$ cat src/rtl/dmem_responder_pkg.sv
// Shared types and constants for the data-memory responder.
package dmem_responder_pkg;

    localparam int DATA_W     = 16;
    localparam int RD_LAT_MIN = 1;
    localparam int RD_LAT_MAX = 4;
    localparam int CNT_W      = 2;

    typedef enum logic [0:0] {
        IDLE = 1'b0,
        WAIT = 1'b1
    } state_t;

    // Address is legal when every bit above the array index is zero.
    function automatic logic addr_in_range(input logic [15:0] addr, input int abits);
        return ((addr >> abits) == 16'h0000);
    endfunction

endpackage

$ cat src/rtl/dmem_array.sv
// Single-port synchronous RAM, 2**ADDR_BITS x DATA_W, with registered read.
module dmem_array
    import dmem_responder_pkg::*;
#(
    parameter int ADDR_BITS = 8
) (
    input  logic                 clk,
    input  logic                 rst_n,
    input  logic                 en,
    input  logic                 we,
    input  logic                 clr,
    input  logic [ADDR_BITS-1:0] addr,
    input  logic [DATA_W-1:0]    din,
    output logic [DATA_W-1:0]    q
);

    logic [DATA_W-1:0] mem_r [0:(2**ADDR_BITS)-1];

    // Array write port; contents are intentionally not reset.
    always_ff @(posedge clk) begin
        if (en && we) begin
            mem_r[addr] <= din;
        end
    end

    // Read register; clr returns zero instead of array data for illegal reads.
    always_ff @(posedge clk or negedge rst_n) begin
        if (!rst_n) begin
            q <= {DATA_W{1'b0}};
        end else if (en && !we) begin
            q <= clr ? {DATA_W{1'b0}} : mem_r[addr];
        end
    end

endmodule

$ cat src/rtl/dmem_responder.sv
// Data-memory responder: accepts read/write requests, returns reads after RD_LATENCY clocks.
module dmem_responder
    import dmem_responder_pkg::*;
#(
    parameter int ADDR_BITS  = 8,
    parameter int RD_LATENCY = 2
) (
    input  logic        clock,
    input  logic        reset,
    input  logic        DMem_en,
    input  logic [15:0] DMem_addr,
    input  logic [15:0] Dmem_din,
    input  logic        DMem_rd,
    output logic [15:0] memout,
    output logic        rd_valid,
    output logic        wr_ack,
    output logic        mem_ready,
    output logic        addr_err
);

    generate
        if (RD_LATENCY < RD_LAT_MIN || RD_LATENCY > RD_LAT_MAX) begin : g_bad_latency
            $fatal(1, "dmem_responder: RD_LATENCY out of range 1..4");
        end
    endgenerate

    localparam logic [CNT_W-1:0] CNT_LOAD =
        (RD_LATENCY > 1) ? CNT_W'(RD_LATENCY - 2) : {CNT_W{1'b0}};

    state_t                 state_r;
    logic [CNT_W-1:0]       cnt_r;
    logic [ADDR_BITS-1:0]   addr_r;
    logic                   oor_r;
    logic                   rd_valid_r;
    logic                   wr_ack_r;
    logic                   mem_ready_r;
    logic                   addr_err_r;

    logic                   accept_s;
    logic                   in_range_s;
    logic                   read_done_s;
    logic                   ram_en_s;
    logic                   ram_we_s;
    logic                   ram_clr_s;
    logic [ADDR_BITS-1:0]   ram_addr_s;
    logic [DATA_W-1:0]      ram_q_s;

    assign accept_s    = DMem_en && mem_ready_r;
    assign in_range_s  = addr_in_range(DMem_addr, ADDR_BITS);
    assign read_done_s = (state_r == WAIT) && (cnt_r == {CNT_W{1'b0}});

    // The RAM read fires on the edge that completes the read, so the RAM
    // read register doubles as the held memout value for every latency.
    always_comb begin
        ram_en_s   = 1'b0;
        ram_we_s   = 1'b0;
        ram_clr_s  = 1'b0;
        ram_addr_s = DMem_addr[ADDR_BITS-1:0];
        if (read_done_s) begin
            ram_en_s   = 1'b1;
            ram_clr_s  = oor_r;
            ram_addr_s = addr_r;
        end else if (accept_s && DMem_rd) begin
            if (RD_LATENCY == 1) begin
                ram_en_s  = 1'b1;
                ram_clr_s = !in_range_s;
            end else begin
                ram_en_s  = 1'b0;
            end
        end else if (accept_s) begin
            ram_en_s = in_range_s;
            ram_we_s = in_range_s;
        end else begin
            ram_en_s = 1'b0;
        end
    end

    // Request FSM with registered handshake pulses.
    always_ff @(posedge clock or negedge reset) begin
        if (!reset) begin
            state_r     <= IDLE;
            cnt_r       <= {CNT_W{1'b0}};
            addr_r      <= {ADDR_BITS{1'b0}};
            oor_r       <= 1'b0;
            rd_valid_r  <= 1'b0;
            wr_ack_r    <= 1'b0;
            mem_ready_r <= 1'b1;
            addr_err_r  <= 1'b0;
        end else begin
            rd_valid_r <= 1'b0;
            wr_ack_r   <= 1'b0;
            addr_err_r <= 1'b0;
            case (state_r)
                IDLE: begin
                    if (accept_s) begin
                        addr_err_r <= !in_range_s;
                        if (DMem_rd) begin
                            if (RD_LATENCY == 1) begin
                                rd_valid_r <= 1'b1;
                            end else begin
                                state_r     <= WAIT;
                                cnt_r       <= CNT_LOAD;
                                mem_ready_r <= 1'b0;
                                addr_r      <= DMem_addr[ADDR_BITS-1:0];
                                oor_r       <= !in_range_s;
                            end
                        end else begin
                            wr_ack_r <= in_range_s;
                        end
                    end else begin
                        state_r <= IDLE;
                    end
                end
                WAIT: begin
                    if (cnt_r == {CNT_W{1'b0}}) begin
                        state_r     <= IDLE;
                        rd_valid_r  <= 1'b1;
                        mem_ready_r <= 1'b1;
                    end else begin
                        cnt_r <= cnt_r - {{(CNT_W-1){1'b0}}, 1'b1};
                    end
                end
                default: begin
                    state_r     <= IDLE;
                    cnt_r       <= {CNT_W{1'b0}};
                    mem_ready_r <= 1'b1;
                end
            endcase
        end
    end

    dmem_array #(
        .ADDR_BITS (ADDR_BITS)
    ) u_array (
        .clk   (clock),
        .rst_n (reset),
        .en    (ram_en_s),
        .we    (ram_we_s),
        .clr   (ram_clr_s),
        .addr  (ram_addr_s),
        .din   (Dmem_din),
        .q     (ram_q_s)
    );

    assign memout    = ram_q_s;
    assign rd_valid  = rd_valid_r;
    assign wr_ack    = wr_ack_r;
    assign mem_ready = mem_ready_r;
    assign addr_err  = addr_err_r;

endmodule

$ cat config.mk
export PLATFORM = ihp-sg13g2
export DESIGN_NAME = dmem_responder
export DESIGN_NICKNAME = d
export VERILOG_FILES = /design/src/rtl/dmem_responder_pkg.sv /design/src/rtl/dmem_array.sv /design/src/rtl/dmem_responder.sv
export SDC_FILE = /design/constraint.sdc
export NUM_CORES = 2
export LEC_CHECK = 0
export BUFFER_PORTS_ARGS = -buffer_cell sg13g2_buf_4
export CELL_PAD_IN_SITES_DETAIL_PLACEMENT = 1
export CELL_PAD_IN_SITES_GLOBAL_PLACEMENT = 2
export CORE_AREA = 20 20 1026 1029
export DETAILED_ROUTE_END_ITERATION = 6
export DIE_AREA = 0 0 1046 1049
export PLACE_DENSITY = 0.69
export REMOVE_ABC_BUFFERS = 1
export SKIP_CTS_REPAIR_TIMING = 1
export SYNTH_ARGS = -nofsm -noshare
export SYNTH_HDL_FRONTEND = slang
export SYNTH_HIERARCHICAL = 1
export SYNTH_SLANG_ARGS = --single-unit
$ cat constraint.sdc
create_clock -name clock -period 2.27 [get_ports clock]
set_clock_uncertainty 0.2 [all_clocks]
set_input_delay 0 -clock clock [delete_from_list [all_inputs] [get_ports clock]]
set_output_delay 0 -clock clock [all_outputs]
set_load 0.01 [all_outputs]
# Yosys cells after proc, flatten, opt, wreduce, memory -nomap -nowiden
# Memories as Yosys holds them, arrays and structs flattened.
# Cells that the tools add are included.
[op_classes]
n_bitwise = 1
n_eq_ne = 4
add_sub_neg = 1
mux = 28
reduce_logical = 12
[op_table]
columns = ["cell", "count"]
rows = [
  ["$mux W1", 20],
  ["$logic_not A16 Y1", 1],
  ["$mux W16", 1],
  ["$reduce_and A3 Y1", 3],
  ["$mux W8", 1],
  ["$mux W2", 3],
  ["$ne A2 B2 Y1 const B", 3],
  ["$logic_and A1 B1 Y1", 5],
  ["$pmux W1 S2", 2],
  ["$pmux W2 S2", 1],
  ["$logic_not A1 Y1", 2],
  ["$logic_not A2 Y1", 1],
  ["$ne A2 B1 Y1 const B", 1],
  ["$sub A2 B1 Y2 const B", 1],
  ["$not A1 Y1", 1],
]
[word_totals]
ff_bits = 32
word_cells = 56
n_memories = 1
out_inout_bits = 20
mem_bits_rw = 4096
input_bits = 36
[memory_table]
columns = ["memory", "depth", "width", "read_ports", "rd_clocked_by_memory_dff", "write_ports", "line_no", "source"]
rows = [
  ["u_array.mem_r", 256, 16, 1, 0, 1, "dmem_array.sv:17", "logic [DATA_W-1:0] mem_r [0:(2**ADDR_BITS)-1];"],
]

# Longest topological paths before layout
[depth]
ltp_word = 7
depth_mapped = 18
ltp_nobuf = 12

# Hierarchy
# Netlist, hierarchy kept.
[modules_own_cells]
columns = ["module", "cells_per_inst", "instances", "area_each_um2", "seq_area_each_um2"]
rows = [
  ["dmem_array", 12219, 1, 351676.0, 201441.9],
  ["dmem_responder", 61, 1, 1395.3, 783.8],
]

# Worst setup path before layout
# No wires, ideal clock.
[synth_timing]
kind = "register to register"
start = "register cnt_r[0]"
end = "register u_array.q[9]"
setup_slack_ns = 0.064
t_required_ns = 1.939
synth_period_minus_slack_ns = 2.206
path_buffers = 6
setup_ns = 0.131
arrival_ns = 1.875
stages_incl_launch_ff = 16
cell_sequence = "dfrbpq_1 > nor2_2 > nand2_1 > inv_1 > buf_4 > mux2_1 > buf_8 > buf_16 > buf_16 > buf_8 > buf_4 > mux4_1 > mux4_1 > a221oi_1 > and4_1 > a22oi_1"
[synth_via]
elab_chain_cells = 5
word_cells_on_any_way = 10
cone_classes = "5 x mux; 4 x reduce/logical; 1 x memory"
[synth_lines]
columns = ["item", "line_no", "source"]
rows = [
  ["from (decl)", "dmem_responder.sv:31", "logic [CNT_W-1:0] cnt_r;"],
  ["from (signal assigned)", "dmem_responder.sv:82", "cnt_r <= {CNT_W{1'b0}};"],
  ["from (signal assigned)", "dmem_responder.sv:120", "cnt_r <= cnt_r - {{(CNT_W-1){1'b0}}, 1'b1};"],
  ["from (signal assigned)", "dmem_responder.sv:125", "cnt_r <= {CNT_W{1'b0}};"],
  ["$logic_not A2 Y1", "dmem_responder.sv:50", "assign read_done_s = (state_r == WAIT) && (cnt_r == {CNT_W{1'b0}});"],
  ["$logic_and A1 B1 Y1", "dmem_responder.sv:50", ""],
  ["via read_done_s", "dmem_responder.sv:41", "logic read_done_s;"],
  ["$mux W8", "dmem_responder.sv:59", "if (read_done_s) begin"],
  ["via ram_addr_s[0]", "dmem_responder.sv:45", "logic [ADDR_BITS-1:0] ram_addr_s;"],
  ["$mem_v2 Z256 W16", "--", ""],
  ["$mux W16", "dmem_array.sv:31", "q <= clr ? {DATA_W{1'b0}} : mem_r[addr];"],
  ["to (signal assigned)", "dmem_array.sv:29", "q <= {DATA_W{1'b0}};"],
  ["to (signal assigned)", "dmem_array.sv:31", ""],
  ["to (decl)", "dmem_array.sv:14", "output logic [DATA_W-1:0] q"],
]
# The timed path passes the listed nets, and every way through them passes these cells.
# A chain may end at the register's enable or synchronous reset.

# Final worst setup path
[layout_timing]
start = "register cnt_r[1]"
end = "register u_array.q[2]"
[layout_via]
elab_chain_cells = 5
word_cells_on_any_way = 10
cone_classes = "5 x mux; 4 x reduce/logical; 1 x memory"
[layout_lines]
columns = ["item", "line_no"]
rows = [
  ["$logic_not A2 Y1", "dmem_responder.sv:50"],
  ["$logic_and A1 B1 Y1", "dmem_responder.sv:50"],
  ["$mux W8", "dmem_responder.sv:59"],
  ["via ram_addr_s[1]", "dmem_responder.sv:45"],
  ["$mem_v2 Z256 W16", "--"],
  ["$mux W16", "dmem_array.sv:31"],
]
# The timed path passes the listed nets, and every way through them passes these cells.

==> summary.md <==
| Metric | Value |
|---|---|
| Pre-CTS setup slack | -1.47 ns |
| Worst-Skew Late Latency | 0.60 ns |
| DR iter-0 viols | between 6,000 and 7,000 |
| Num CTS Buffers | slightly above 700 |
| Post-synth top area share | 0.573 |
| Cell count after synthesis | around 12,000 |
| Area occupied by multi-input gates | roughly 0.13 mm² |
| Grt total ovfl | 0 |
| Tap cells | 0 |
| Predominant post-synthesis flop cell | dfrbpq_1 |
| Period utilization | 1.42 |
| Min-Delay Path Depth | 1 |
| NetSw | 32,700 µW |
| Int Power | 156,000 µW |
| Synth cell count leaders | mux2_1, dfrbpq_1, mux4_1 |
| Routability Congestion | 0.560 |
| Setup violations, final | 4,112 |
| First-pass DRT Iterations | 7 |
| Synth unique cells | 36 |
| DRC Markers | 0 |
| Largest cells by area after synthesis | dfrbpq_1, mux2_1, mux4_1, buf_4, buf_8 |
| Die ar. | 1.10 mm² |
| RSZ-0062 raised after global routing | yes |
| Syn avg cell area | 28.8 µm² |
| Seq. cell area | ~0.20 mm² |
| Fill count | 60,500 |
| Minimum clock period | 3.22 ns |
| VDD IR max | 0.0111 V |
| Row cnt | around 270 |
| H-Tree Level Count | 7 |
| Final WL | 997 mm |
| Clk buf depth | 5 |
| Failing checks | fanout limit, setup timing |
| Least-Margin Pin Slew | 0.769 ns |
| Top-count cell post-synth | mux2_1 |
| Hold Crit Class | reg -> reg |
| Final Net Count | 19,400 |
| Root buf cell | buf_16 |
| Core area | 1.01 mm² |
| CP required | between 2 and 3 ns |
| Fmax | 310 MHz |
| PortBufs | 55 |
| Final Util | 0.448 |
| Setup ws final | -0.953 ns |
| Via density per instance | around 6 |
| Clock network fraction of design power | 0.372 |
| Comb pwr share | 0.101 |
| Initial antenna violation count | 50 |
| Worst Reg-to-Reg Cells | 18 |
| Reg power frac | 0.526 |
| Dpl hpwl | 792 mm |
| Synth warn | 4 |
| Pins Over Slew Limit | 0 |
| P per Cell Area | 416 mW/mm² |
| Post-synthesis cell area | roughly 0.35 mm² |
| Max-fanout violation count | 7 |
| Max Cap Viol | 0 |
| Minimum hold slack | around 0.11 ns |
| Synth area leader | dfrbpq_1 |
| Sw Share | 0.174 |
| CP Launch Type | flip-flop |
| # IOs | 56 |
| Outcome | complete, but fails checks |
| Setup Total Neg Slack | -1586.75 ns |
| Worst setup EP type | flip-flop |
| Layout area overhead | 28.3% |
| Worst-path clk slew | 0.03 ns |
| Worst EP arrival | between 3 and 4 ns |
| Clock net sink count | 4,128 |
| Slew margin rel. | 0.693 |
| Largest net degree at the start of global routing | 17 |
| Vias in the first global route | 131,000 |
| Sequential area share after synthesis | 0.573 |
| Die W | 1.05 mm |
| DRT antenna net count | 0 |
| FF+latch count, synth | 4,128 |
| Pleak | 37.2 µW |
| Tot GR Track Use | 0.113 |
| WS Path Type | reg -> reg |
| Hold Violations, Final | 0 |
| Vias | 119,000 |
| Die height | ~1.0 mm |
| WL/cell | 51.5 µm |
| First-pass GRT wire length | between 1000 and 1500 mm |
| Worst Path Max Fanout | 8 |
| Share of cells above drive strength 1 | 0.167 |
| CTS tree | done |
| Initial core utilization | 0.349 |
==> worst paths after layout <==
check / endpoint / slack (ns) / startpoint
worst min register to register: u_array/mem_r[195][14] / 0.11 / u_array/mem_r[195][14]
worst min-delay path: u_array/mem_r[195][14] / 0.11 / u_array/mem_r[195][14]
worst max register to register: u_array/q[2] / -0.95 / cnt_r[1]
worst max-delay path: u_array/q[2] / -0.95 / cnt_r[1]
max in group asynchronous: u_array/q[10] / 0.65 / reset
min in group asynchronous: u_array/q[15] / 0.37 / reset
==> final cells by class <==
| cell class | instances | area share |
|---|---|---|
| inverters | 20 | 0.000337 |
| flip-flops and latches | 4128 | 0.447 |
| repair buffers | 3741 | 0.127 |
| multi-input cells | 6649 | 0.288 |
| tie cells | 4096 | 0.0656 |
| clock buffers | 721 | 0.0722 |
| diodes | 26 | 0.000313 |
==> power by group through the flow <==
stage / sequential, µW / combinational, µW / clock, µW
after floorplan: 99700 / 20400 / 0
after global placement: 99900 / 18000 / 0
after detailed placement: 99900 / 18000 / 0
after CTS: 99100 / 18000 / 70400
after global routing: 99100 / 19900 / 73200
final: 99100 / 19100 / 70100
==> metal layers <==
| metal | track usage | part of all wire | routed length [µm] | up-vias |
|---|---|---|---|---|
| Metal4 | 0.00507 | 0.031 | 31200 | 121 |
| Metal5 | 0.00176 | 0.0054 | 5380 | - |
| Metal3 | 0.195 | 0.47 | 465000 | 2057 |
| Metal1 | - | - | - | 59900 |
| Metal2 | 0.256 | 0.50 | 495000 | 57200 |
==> cells in the final DEF, fill, tap and decap left out, types with 3 or more instances in the layout <==
cell type,Yosys,routed
mux2_1,4277,4256
dfrbpq_1,4128,4126
tiehi,1,4096
buf_1,494,1320
mux4_1,1049,1049
buf_16,15,978
buf_8,328,851
buf_4,557,714
buf_2,88,536
nand2_1,294,272
a22oi_1,243,243
nand3_1,113,113
o21ai_1,106,106
nor2_1,127,99
nand2b_1,103,98
dlygate4sd3_1,0,63
and2_1,49,46
a221oi_1,45,45
a21oi_1,60,45
nand4_1,44,44
nor2_2,5,33
nand2_2,5,27
antennanp,0,26
nor3_1,32,25
mux2_2,0,21
nor2b_1,25,20
inv_1,18,15
a21oi_2,0,15
a21o_1,12,12
nor3_2,5,12
nor4_2,1,10
nor4_1,18,9
and3_1,10,9
nor2b_2,3,8
and4_1,9,8
nand2b_2,1,6
or2_1,5,5
nand3b_1,5,5
and2_2,0,3
or3_1,3,3
==> critical path, stage by stage, from the launching register on <==
cell and delay, ns:
dfrbpq_2 0.19, nor2_2 0.08, nand2_2 0.09, inv_4 0.05, buf_16 0.08, mux2_2 0.15, buf_8 0.16, buf_16 0.12
buf_2 0.14, buf_4 0.15, buf_1 0.14, mux4_1 0.16, mux2_2 0.19, a22oi_1 0.53, nand4_1 0.21, nand2b_2 0.18
buf_8 0.11, nor3_1 0.11, a22oi_1 0.07
==> cell families (layout without fill, tap and decap cells) <==
kind of cell | after synthesis | after routing | share of synthesized area
AO/OA/AOI/OAI | 466 | 466 | 0.0140
buffers and inverters | 1502 | 4482 | 0.0595
flip-flops | 4128 | 4128 | 0.573
multiplexers | 5326 | 5326 | 0.333
other | 1 | 4122 | 0.0000206
AND/OR/NAND/NOR | 857 | 857 | 0.0207
==> through the flow <==
step / instances / cell area (µm²) / total power, µW
4_1_cts: 19200 / 448000 / 188000
3_5_place_dp: 18500 / 415000 / 118000
3_3_place_gp: 18500 / 415000 / 118000
2_1_floorplan: 14900 / 362000 / 120000
6_report: 19400 / 453000 / 188000
5_1_grt: 19400 / 453000 / 192000
==> sequential cells by signal (all words and copies together), names as in the netlist <==
name,cells
u_array/mem_r,4096
u_array/q,16
addr_r,8
cnt_r,2
addr_err,1
mem_ready,1
oor_r,1
rd_valid,1
state_r,1
wr_ack,1
(Power assumes the default switching activity.)
